**src/rtl/pc_ctrl_pkg.sv**
```systemverilog
// Shared types and default sizes for the PC fetch controller.
package pc_ctrl_pkg;

  localparam int unsigned DefXlen    = 64;
  localparam logic [63:0] DefPcLimit = 64'h200;
  localparam int unsigned DefRaW     = 5;
  localparam int unsigned DefCntW    = 16;

  typedef enum logic [1:0] {
    StRun,
    StMemWait,
    StRedirect,
    StHalt
  } state_e;

endpackage

```
**src/rtl/pc_fetch_ctrl_if.sv**
```systemverilog
// Pipeline-facing signals of the fetch controller.
// The master side is the controller; the slave side is the pipeline.
interface pc_fetch_ctrl_if
  import pc_ctrl_pkg::*;
#(
  parameter int unsigned XLEN  = DefXlen,
  parameter int unsigned RA_W  = DefRaW,
  parameter int unsigned CNT_W = DefCntW
) ();

  // Pipeline status into the controller
  logic [XLEN-1:0]  pc_current;
  logic [RA_W-1:0]  id_rs1;
  logic [RA_W-1:0]  id_rs2;
  logic [RA_W-1:0]  ex_rd;
  logic             ex_mem_read;
  logic             ex_branch_taken;
  logic [XLEN-1:0]  ex_branch_target;
  logic             mem_busy;

  // Controls out to the PC register and stage latches
  logic             PC_write;
  logic             PCSrc;
  logic [XLEN-1:0]  pc_branch;
  logic             IF_ID_write;
  logic             IF_ID_flush;
  logic             ID_EX_bubble;
  logic             halted;
  logic [CNT_W-1:0] stall_count;

  modport master (
    input  pc_current, id_rs1, id_rs2, ex_rd, ex_mem_read,
           ex_branch_taken, ex_branch_target, mem_busy,
    output PC_write, PCSrc, pc_branch, IF_ID_write, IF_ID_flush,
           ID_EX_bubble, halted, stall_count
  );

  modport slave (
    output pc_current, id_rs1, id_rs2, ex_rd, ex_mem_read,
           ex_branch_taken, ex_branch_target, mem_busy,
    input  PC_write, PCSrc, pc_branch, IF_ID_write, IF_ID_flush,
           ID_EX_bubble, halted, stall_count
  );

endinterface

```
**src/rtl/load_use_detect.sv**
```systemverilog
// Flags a load in EX whose destination feeds a source of the instruction in ID.
// x0 is never a real dependency.
module load_use_detect #(
  parameter int unsigned RA_W = 5
) (
  input  logic            ex_mem_read,
  input  logic [RA_W-1:0] ex_rd,
  input  logic [RA_W-1:0] id_rs1,
  input  logic [RA_W-1:0] id_rs2,
  output logic            load_use
);

  // Pure compare, no state
  always_comb begin
    load_use = ex_mem_read && (ex_rd != '0) && ((ex_rd == id_rs1) || (ex_rd == id_rs2));
  end

endmodule

```
**src/rtl/pc_fetch_ctrl.sv**
```systemverilog
// Fetch sequencing controller: arbitrates memory freeze, branch redirect,
// load-use stall and end-of-program, driving the PC register and IF/ID, ID/EX
// latch controls. End of program parks in a sticky HALT until reset.
module pc_fetch_ctrl
  import pc_ctrl_pkg::*;
#(
  parameter int unsigned     XLEN     = DefXlen,
  parameter logic [XLEN-1:0] PC_LIMIT = XLEN'(DefPcLimit),
  parameter int unsigned     RA_W     = DefRaW,
  parameter int unsigned     CNT_W    = DefCntW
) (
  input  logic             clk,
  input  logic             rst,
  pc_fetch_ctrl_if.master  bus
);

  // Address of the last instruction slot in program space
  localparam logic [XLEN-1:0] LastFetch = PC_LIMIT - XLEN'(4);

  state_e           state_q, state_d;
  logic [XLEN-1:0]  target_q;
  logic [CNT_W-1:0] cnt_q;

  logic load_use;
  logic at_limit;
  logic capture;
  logic pc_write;
  logic pc_src;
  logic if_id_write;
  logic if_id_flush;
  logic id_ex_bubble;
  logic halted;

  load_use_detect #(
    .RA_W (RA_W)
  ) u_load_use_detect (
    .ex_mem_read (bus.ex_mem_read),
    .ex_rd       (bus.ex_rd),
    .id_rs1      (bus.id_rs1),
    .id_rs2      (bus.id_rs2),
    .load_use    (load_use)
  );

  assign at_limit = (bus.pc_current >= LastFetch);

  // Mealy outputs and next state; reset forces the safe drain pattern immediately
  always_comb begin
    state_d      = state_q;
    capture      = 1'b0;
    pc_write     = 1'b1;
    pc_src       = 1'b0;
    if_id_write  = 1'b1;
    if_id_flush  = 1'b0;
    id_ex_bubble = 1'b0;
    halted       = 1'b0;
    if (!rst) begin
      pc_write     = 1'b0;
      if_id_write  = 1'b0;
      if_id_flush  = 1'b1;
      id_ex_bubble = 1'b1;
    end else begin
      case (state_q)
        StRun: begin
          if (bus.mem_busy) begin
            pc_write    = 1'b0;
            if_id_write = 1'b0;
            state_d     = StMemWait;
          end else if (bus.ex_branch_taken) begin
            // ID holds a wrong-path instruction, so any load-use hit is moot
            capture      = 1'b1;
            pc_write     = 1'b0;
            if_id_flush  = 1'b1;
            id_ex_bubble = 1'b1;
            state_d      = StRedirect;
          end else if (load_use) begin
            pc_write     = 1'b0;
            if_id_write  = 1'b0;
            id_ex_bubble = 1'b1;
          end else if (at_limit) begin
            pc_write = 1'b0;
            state_d  = StHalt;
          end
        end
        StMemWait: begin
          // Release cycle uses plain RUN outputs; events are seen next cycle
          if (bus.mem_busy) begin
            pc_write    = 1'b0;
            if_id_write = 1'b0;
          end else begin
            state_d = StRun;
          end
        end
        StRedirect: begin
          pc_src       = 1'b1;
          if_id_flush  = 1'b1;
          id_ex_bubble = 1'b1;
          if (bus.mem_busy) begin
            pc_write = 1'b0;
          end else begin
            state_d = StRun;
          end
        end
        StHalt: begin
          // Older instructions keep draining; nothing new enters IF/ID
          pc_write    = 1'b0;
          if_id_flush = 1'b1;
          halted      = 1'b1;
        end
        default: state_d = StRun;
      endcase
    end
  end

  // State, redirect target and saturating stall counter
  always_ff @(posedge clk or negedge rst) begin
    if (!rst) begin
      state_q  <= StRun;
      target_q <= '0;
      cnt_q    <= '0;
    end else begin
      state_q <= state_d;
      if (capture) begin
        target_q <= bus.ex_branch_target;
      end
      if (!pc_write && (state_q != StHalt) && (cnt_q != '1)) begin
        cnt_q <= cnt_q + CNT_W'(1);
      end
    end
  end

  assign bus.PC_write     = pc_write;
  assign bus.PCSrc        = pc_src;
  assign bus.pc_branch    = target_q;
  assign bus.IF_ID_write  = if_id_write;
  assign bus.IF_ID_flush  = if_id_flush;
  assign bus.ID_EX_bubble = id_ex_bubble;
  assign bus.halted       = halted;
  assign bus.stall_count  = cnt_q;

endmodule

```
**src/flat_wrapper.sv**
```systemverilog
// flat-port wrapper written by rule: the top's interface ports become plain ports
module pc_fetch_ctrl_flat import pc_ctrl_pkg::*;
#(
  parameter int unsigned     XLEN     = DefXlen,
  parameter logic [XLEN-1:0] PC_LIMIT = XLEN'(DefPcLimit),
  parameter int unsigned     RA_W     = DefRaW,
  parameter int unsigned     CNT_W    = DefCntW
)
  (clk, rst, bus_pc_current, bus_id_rs1, bus_id_rs2, bus_ex_rd, bus_ex_mem_read, bus_ex_branch_taken, bus_ex_branch_target, bus_mem_busy, bus_PC_write, bus_PCSrc, bus_pc_branch, bus_IF_ID_write, bus_IF_ID_flush, bus_ID_EX_bubble, bus_halted, bus_stall_count);
  pc_fetch_ctrl_if #(.XLEN(XLEN), .RA_W(RA_W), .CNT_W(CNT_W)) bus_i ();
  input  logic clk;
  input  logic rst;
  input wire logic [$bits(bus_i.pc_current)-1:0] bus_pc_current;
  input wire logic [$bits(bus_i.id_rs1)-1:0] bus_id_rs1;
  input wire logic [$bits(bus_i.id_rs2)-1:0] bus_id_rs2;
  input wire logic [$bits(bus_i.ex_rd)-1:0] bus_ex_rd;
  input wire logic [$bits(bus_i.ex_mem_read)-1:0] bus_ex_mem_read;
  input wire logic [$bits(bus_i.ex_branch_taken)-1:0] bus_ex_branch_taken;
  input wire logic [$bits(bus_i.ex_branch_target)-1:0] bus_ex_branch_target;
  input wire logic [$bits(bus_i.mem_busy)-1:0] bus_mem_busy;
  output wire logic [$bits(bus_i.PC_write)-1:0] bus_PC_write;
  output wire logic [$bits(bus_i.PCSrc)-1:0] bus_PCSrc;
  output wire logic [$bits(bus_i.pc_branch)-1:0] bus_pc_branch;
  output wire logic [$bits(bus_i.IF_ID_write)-1:0] bus_IF_ID_write;
  output wire logic [$bits(bus_i.IF_ID_flush)-1:0] bus_IF_ID_flush;
  output wire logic [$bits(bus_i.ID_EX_bubble)-1:0] bus_ID_EX_bubble;
  output wire logic [$bits(bus_i.halted)-1:0] bus_halted;
  output wire logic [$bits(bus_i.stall_count)-1:0] bus_stall_count;
  assign bus_i.pc_current = bus_pc_current;
  assign bus_i.id_rs1 = bus_id_rs1;
  assign bus_i.id_rs2 = bus_id_rs2;
  assign bus_i.ex_rd = bus_ex_rd;
  assign bus_i.ex_mem_read = bus_ex_mem_read;
  assign bus_i.ex_branch_taken = bus_ex_branch_taken;
  assign bus_i.ex_branch_target = bus_ex_branch_target;
  assign bus_i.mem_busy = bus_mem_busy;
  assign bus_PC_write = bus_i.PC_write;
  assign bus_PCSrc = bus_i.PCSrc;
  assign bus_pc_branch = bus_i.pc_branch;
  assign bus_IF_ID_write = bus_i.IF_ID_write;
  assign bus_IF_ID_flush = bus_i.IF_ID_flush;
  assign bus_ID_EX_bubble = bus_i.ID_EX_bubble;
  assign bus_halted = bus_i.halted;
  assign bus_stall_count = bus_i.stall_count;
  pc_fetch_ctrl #(.XLEN(XLEN), .PC_LIMIT(PC_LIMIT), .RA_W(RA_W), .CNT_W(CNT_W)) u_core (.clk(clk), .rst(rst), .bus(bus_i));
endmodule
```
**config.mk**
```make
export PLATFORM = asap7
export DESIGN_NAME = pc_fetch_ctrl_flat
export DESIGN_NICKNAME = d
export VERILOG_FILES = /design/src/rtl/pc_ctrl_pkg.sv /design/src/rtl/pc_fetch_ctrl_if.sv /design/src/rtl/load_use_detect.sv /design/src/rtl/pc_fetch_ctrl.sv /design/src/flat_wrapper.sv
export SDC_FILE = /design/constraint.sdc
export NUM_CORES = 1
export LEC_CHECK = 0
export ABC_AREA = 1
export ABC_CLOCK_PERIOD_IN_PS = 319
export BUFFER_PORTS_ARGS = -buffer_cell BUFx2_ASAP7_75t_R
export CORE_MARGIN = 1.5
export CORE_UTILIZATION = 50
export CORNER = BC
export DETAILED_ROUTE_END_ITERATION = 10
export PLACE_DENSITY = 0.82
export SLEW_MARGIN = 20
export SYNTH_ARGS = -nofsm -noshare
export SYNTH_HDL_FRONTEND = slang
export SYNTH_HIERARCHICAL = 1
export SYNTH_MINIMUM_KEEP_SIZE = 0
export SYNTH_SLANG_ARGS = --single-unit
export TNS_END_PERCENT = 50
```
**constraint.sdc**
```tcl
# times in ps, capacitances in fF
create_clock -name clk -period 319 [get_ports clk]
set_clock_uncertainty 5 [all_clocks]
set_input_delay 15.95 -clock clk [delete_from_list [all_inputs] [get_ports clk]]
set_output_delay 15.95 -clock clk [all_outputs]
set_load 0.5 [all_outputs]
```
==> results.yml, run 1 <==
synth:
  synth.top_cell.area_share: 0.4553
  syn_inst: 509
  synth_common_cells: "INVx1 (95), DFFASRHQNx1 (82), AND3x1 (70)"
  synth-main-ff-cell: "DFFASRHQNx1"
  async_reset_ff_frac: 1.000
  synth_area_leaders: "DFFASRHQNx1 (46%), AND3x1 (9.0%), AO21x1 (8.8%)"
  yosysMostFrequentCell: "INVx1"
  synth_area_leader_cell: "DFFASRHQNx1"
  synth_cell_type_count: 28
  syn_area_sq_um: 68.28
  yosys_warnings: 34
  ys_ff_latch: 82
  synth_area_per_cell_sq_um: 0.1341
  yosysSeqAreaShare: 0.4553
drt:
  avgViaCountPerCell: 6.110
  drc: 0
  post_drt_wl_per_cell_microns: 1.869
  route.m3.wl_microns: 927
  drtPass1Iterations: 4
  drt_iter0_markers: 284
  drt-m2-wl_microns: 620
  wl_m4_microns: 309
  vias: 6330
  wl_microns: 1936
  drtAntennaViolNets: 0
sta:
  min_period_ps: 255.2
  finalMaxSlewViolations: 0
  setup_viol: 0
  fin_crit_sh: 0.8001
  relSlewSlack: 0.6473
  fmax_mhz: 3918
  grt_setup_unrepaired: "false"
  max_slew.worst_pin.slew_ps: 112.9
  setup_tns_ps: 0
  worst_slack_ps: 63.76
  hold_viol: 0
cts:
  insertion_delay_ps: 48
  clock_path_buffers: 2
  cts-root-buf: "BUFx4"
  clkTransAtPathRegs_ps: 19
  tritoncts: "built"
  htreeDepth: 3
  ctsResizeCount: 0
  numCtsBuffers: 9
  cts_sinks: 82
grt:
  grt_use_m4: 0.05651
  m2_usage: 0.2186
  grt_pass1_wl_microns: 2978
  grt_pass1_vias: 5962
  track_usage: 0.1074
  busiest_layer: "M3"
  globalRouteOverflowTotal: 0
  grt_use_m3: 0.2208
  grt_max_degree: 87
worst_setup_path:
  required_ps: 298
  worstSetupEndpointType: "primary output"
  rr_startpoint: "u_core/bus.stall_count[0]"
  critPathLaunch: "u_core/state_q[0]"
  cp-start-kind: "flip-flop"
  critPathKind: "flip-flop to primary output"
  cp_max_fo: 10
  crit_arrival_ps: 234
floorplan:
  fp.dieW_microns: 14.69
  pin_count: 234
  start_util: 0.5162
  die_y_microns: 14.69
  die_area_sq_um: 215.6
  num_rows: 42
  design.core.area_sq_um: 132.3
placement:
  hpwl_microns: 1348
  place_area_sq_um: 89.74
  port_buffers: 231
  post-place-ws_ps: 68.77
  gp_congestion: 0.5615
finish:
  final_net_count: 1096
  antennaDiodeCount: 0
  final_core_util: 0.7631
  postLayoutCellArea_sq_um: 100.9
  fillers: 568
  area_delta_synth_final_pct: 47.83
  final_layout_size_suffix_gt1_frac: 0.4401
pwr:
  p_leak_uw: 0.04963
  cellPowerDensity_mw_per_mm2: 17400
  ir_worst_vdd_mv: 6.803
  power_uw: 1756
min_path:
  hp-class: "primary input to flip-flop"
  min-delay-start: "bus_mem_busy"
run_status:
  status: "completed"
job:
  maxCapViolCount: 0
[layout by cell type, fill, tap and decap left out, types with 2 or more instances in the layout]
| cell | netlist | final |
|---|---|---|
| NOR2x1 | 50 | 50 |
| BUFx6f | 1 | 2 |
| NAND2x1 | 31 | 31 |
| OR4x1 | 2 | 2 |
| AND3x1 | 70 | 70 |
| AO21x1 | 69 | 69 |
| NAND3x2 | 2 | 2 |
| XNOR2x2 | 3 | 3 |
| NAND3x1 | 4 | 4 |
| DFFASRHQNx1 | 82 | 82 |
| INVx3 | 0 | 3 |
| TIEHIx1 | 1 | 82 |
| BUFx2 | 21 | 364 |
| NOR3x1 | 2 | 2 |
| INVx5 | 0 | 2 |
| BUFx3 | 1 | 5 |
| OR3x1 | 2 | 2 |
| OAI21x1 | 35 | 35 |
| INVx1 | 95 | 95 |
| AOI21x1 | 4 | 4 |
| BUFx4 | 0 | 9 |
| XOR2x2 | 15 | 15 |
| AND2x2 | 3 | 3 |
| NOR2x2 | 3 | 3 |
| NAND2x2 | 2 | 2 |
| XOR2x1 | 5 | 5 |
| OA211x2 | 2 | 2 |
[timing repair]
item / in CTS / in global routing
hold endpoints to repair: 75 / 0
setup buffers: 0 / 0
hold buffers: 134 / 0
[stage by stage]
| stage | hold WS [ps] | std cells |
|---|---|---|
| 3_5_place_dp | 15.73 | 887 |
| 6_report | 1.899 | 1036 |
| 4_1_cts | 0.3023 | 1036 |
| 2_1_floorplan | -5.954 | 590 |
| 5_1_grt | 2.223 | 1036 |
| 3_3_place_gp | 15.55 | 887 |
[final cells by class]
class	instances	area (sq um)	area share
Sequential cell	82	31.08	0.3080
Clock buffer	9	0.9185	0.009100
Multi-Input combinational cell	306	30.91	0.3062
Timing Repair Buffer	371	27.26	0.2701
Inverter	96	4.214	0.04175
Tie cell	82	3.587	0.03553
Clock inverter	6	0.5103	0.005056
Tap cell	84	2.449	0.02427
[power by group]
group / switching, uW / internal [uW]
Sequential: 75.1 / 615
Clock: 146 / 79.7
Combinational: 412 / 428
[critical path: stages (launching register included)]
cell and delay (ps):
DFFASRHQNx1 58, NOR2x1 26, OR3x1 33, AOI21x1 40, BUFx2 25
[registers in the layout, indices dropped and copies added, names as in the netlist]
register                flops
u_core/state_q              2
u_core/bus.stall_count     16
u_core/bus.pc_branch       64
[cells by family (layout without fill, tap and decap cells)]
logic type	after synthesis	after routing	share of synthesized area
buffers and inverters	120	482	0.09139
XOR/XNOR	23	23	0.05509
flip-flops	82	82	0.4553
other	1	82	0.0006406
AO/OA/AOI/OAI	110	110	0.1584
AND/OR/NAND/NOR	173	173	0.2392
[path summary, 6_finish.rpt]
kind | to | slack (ps) | cells past startpoint
setup / recovery | bus_PC_write | 64 | 4
hold / removal | u_core/state_q[1] | 2 | 5
setup reg to reg | u_core/bus.stall_count[0] | 67 | 8
hold reg to reg | u_core/bus.pc_branch[19] | 43 | 2
max in group asynchronous | u_core/bus.pc_branch[0] | 253 | 4
min in group asynchronous | u_core/bus.pc_branch[41] | 12 | 4
[per-layer routing]
| metal | up-vias | share of wire |
|---|---|---|
| M1 | 2393 | - |
| M4 | 107 | 0.16 |
| M2 | 3227 | 0.32 |
| M7 | - | 0 |
| M3 | 603 | 0.48 |
| M6 | 0 | 0 |
| M5 | 0 | 0.040 |
(Power assumes the default switching activity.)
==> inputs of run 2 (changes only) <==
Settings changed: ABC_CLOCK_PERIOD_IN_PS 319 to 220, CORE_UTILIZATION 50 to 45, PLACE_DENSITY 0.82 to 0.78.
Clock period 319 ps to 220 ps, I/O delays scaled along.
==> run 2 against run 1 <==
Effect of this change:
- via count is 1.6% higher
- critical path type unchanged
- worst hold slack improved by 0.36 ps
- die area up 8.8%
- highest routed layer unchanged
- first-iteration DRC count decreased by 17%
- sequential share of layout area decreased by 0.87 points
- cell area is 2.9% higher
==> results.yml, run 2 (synthesis results as in run 1) <==
run_status:
  status: "completed"
sta:
  grt_setup_unrepaired: "true"
  setup_viol: 0
  max_slew.worst_pin.slew_ps: 85.76
  fmax_mhz: 4660
  hold_viol: 0
  min_period_ps: 214.6
  fin_crit_sh: 0.9753
  worst_slack_ps: 5.425
  finalMaxSlewViolations: 0
  whs_ps: 2.256
  relSlewSlack: 0.7320
grt:
  track_usage: 0.1012
  grt_max_degree: 47
  grt_pass1_vias: 6229
  grt_pass1_wl_microns: 3045
  grt_use_m4: 0.05589
  globalRouteOverflowTotal: 0
  m2_usage: 0.2026
  grt_use_m3: 0.2028
  busiest_layer: "M3"
finish:
  multi_input_area_sq_um: 31.07
  fillers: 646
  final_net_count: 1116
  layout_common_cells: "BUFx2 (365), INVx1 (95), DFFASRHQNx1 (82), TIEHIx1 (82)"
  layout_commonest_cell: "BUFx2"
  antennaDiodeCount: 0
  area_delta_synth_final_pct: 52.13
  largest_reg_flops: 64
  final_core_util: 0.6974
  seq_area_sq_um: 31.08
  final_layout_size_suffix_gt1_frac: 0.4547
drt:
  drtPass1Iterations: 4
  wl_m4_microns: 333
  avgViaCountPerCell: 6.056
  route.m3.wl_microns: 905
  wl_microns: 1963
  post_drt_wl_per_cell_microns: 1.848
  drt_iter0_markers: 237
  drc: 0
  drt-m2-wl_microns: 618
  vias: 6432
  drtAntennaViolNets: 0
worst_setup_path:
  critPathKind: "flip-flop to primary output"
  cp_max_fo: 4
  cp-start-kind: "flip-flop"
  rr_worst_depth: 10
  r2r-end: "u_core/bus.stall_count[1]"
  required_ps: 204
  ff2ff_setup_slack_ps: 10
  crit_arrival_ps: 199
  rr_startpoint: "u_core/bus.stall_count[0]"
  worstSetupEndpointType: "primary output"
floorplan:
  die_area_sq_um: 234.6
  pin_count: 234
  num_rows: 45
  die_y_microns: 15.32
  fp.dieW_microns: 15.32
  design.core.area_sq_um: 148.9
  start_util: 0.4584
cts:
  numCtsBuffers: 9
  cts_sinks: 82
  htreeDepth: 3
  clock_path_buffers: 2
  insertion_delay_ps: 48
  clkTransAtPathRegs_ps: 20
  cts-root-buf: "BUFx4"
  tritoncts: "built"
pwr:
  cellPowerDensity_mw_per_mm2: 25910
  p_leak_uw: 0.05237
  ir_worst_vdd_mv: 6.408
min_path:
  hp-class: "primary input to flip-flop"
  min-delay-start: "bus_ex_branch_target[12]"
  hold_path_end: "u_core/bus.pc_branch[12]"
  min_path_cells: 5
job:
  maxCapViolCount: 0
placement:
  port_buffers: 231
  gp_congestion: 0.5690
  hpwl_microns: 1383
  post-place-ws_ps: 6.125
-- run 2: changes by cell type in the layout (fill, tap and decap cells not counted), sizes merged --
cell	before	now
BUF	380	404
INV	102	98
-- run 2: through the flow --
stage | cells | cell area, sq um | power [uW] | setup TNS [ps]
floorplan | 590 | 71.95 | 1724 | 0
global placement | 905 | 91.33 | 2176 | 0
detailed placement | 905 | 91.33 | 2193 | 0
CTS | 1058 | 103.5 | 2665 | 0
global route | 1062 | 103.9 | 2783 | -2.072
finish | 1062 | 103.9 | 2691 | 0
-- run 2: report_power, final --
part | switching [uW] | leakage (uW) | internal (uW) | total [uW]
registers | 102 | 0.00915 | 892 | 993
clock network | 198 | 0.00161 | 207 | 405
logic | 619 | 0.0416 | 675 | 1290
-- run 2: worst max-delay path by stage --
stage / from / endpoint / slack, ps / depth (start not counted)
finish: u_core/state_q[1] / bus_PC_write / 5 / 6
global route: u_core/state_q[1] / bus_PC_write / -2 / 6
CTS: u_core/bus.stall_count[1] / u_core/bus.stall_count[2] / 3 / 10
detailed placement: u_core/bus.stall_count[1] / u_core/bus.stall_count[6] / 6 / 9
global placement: u_core/bus.stall_count[1] / u_core/bus.stall_count[7] / 9 / 9
floorplan: u_core/bus.stall_count[0] / u_core/bus.stall_count[10] / 0.1 / 9
-- run 2: per-layer routing --
layer  part of all wire  vias to the layer above
M1                    -                     2431
M5                0.053                        0
M6                    0                        0
M3                 0.46                      594
M4                 0.17                      103
M2                 0.31                     3304
M7                    0                        -
-- run 2: repair_timing --
item / CTS / global route
resized for setup: 6 / 1
pin swaps: 1 / 4
setup buffers: 3 / 4
endpoints found under the setup margin: 2 / 16
hold buffers: 135 / 0
endpoints found under the hold margin: 148 / 0
-- run 2: critical path, cell delays in order, from the launching register on --
cell and delay, ps:
DFFASRHQNx1 51, BUFx3 17, NOR2x1 10, OR3x2 30, AOI21x1 14, BUFx6f 15
BUFx2 12
-- run 2: final cells by class --
cell class                      count  share of cell area
Clock inverter                      2            0.001965
Multi-Input combinational cell    306              0.2991
Tie cell                           82             0.03453
Timing Repair Buffer              391              0.2826
Inverter                           96             0.04057
Sequential cell                    82              0.2993
Clock buffer                       13             0.01670
Tap cell                           90             0.02527
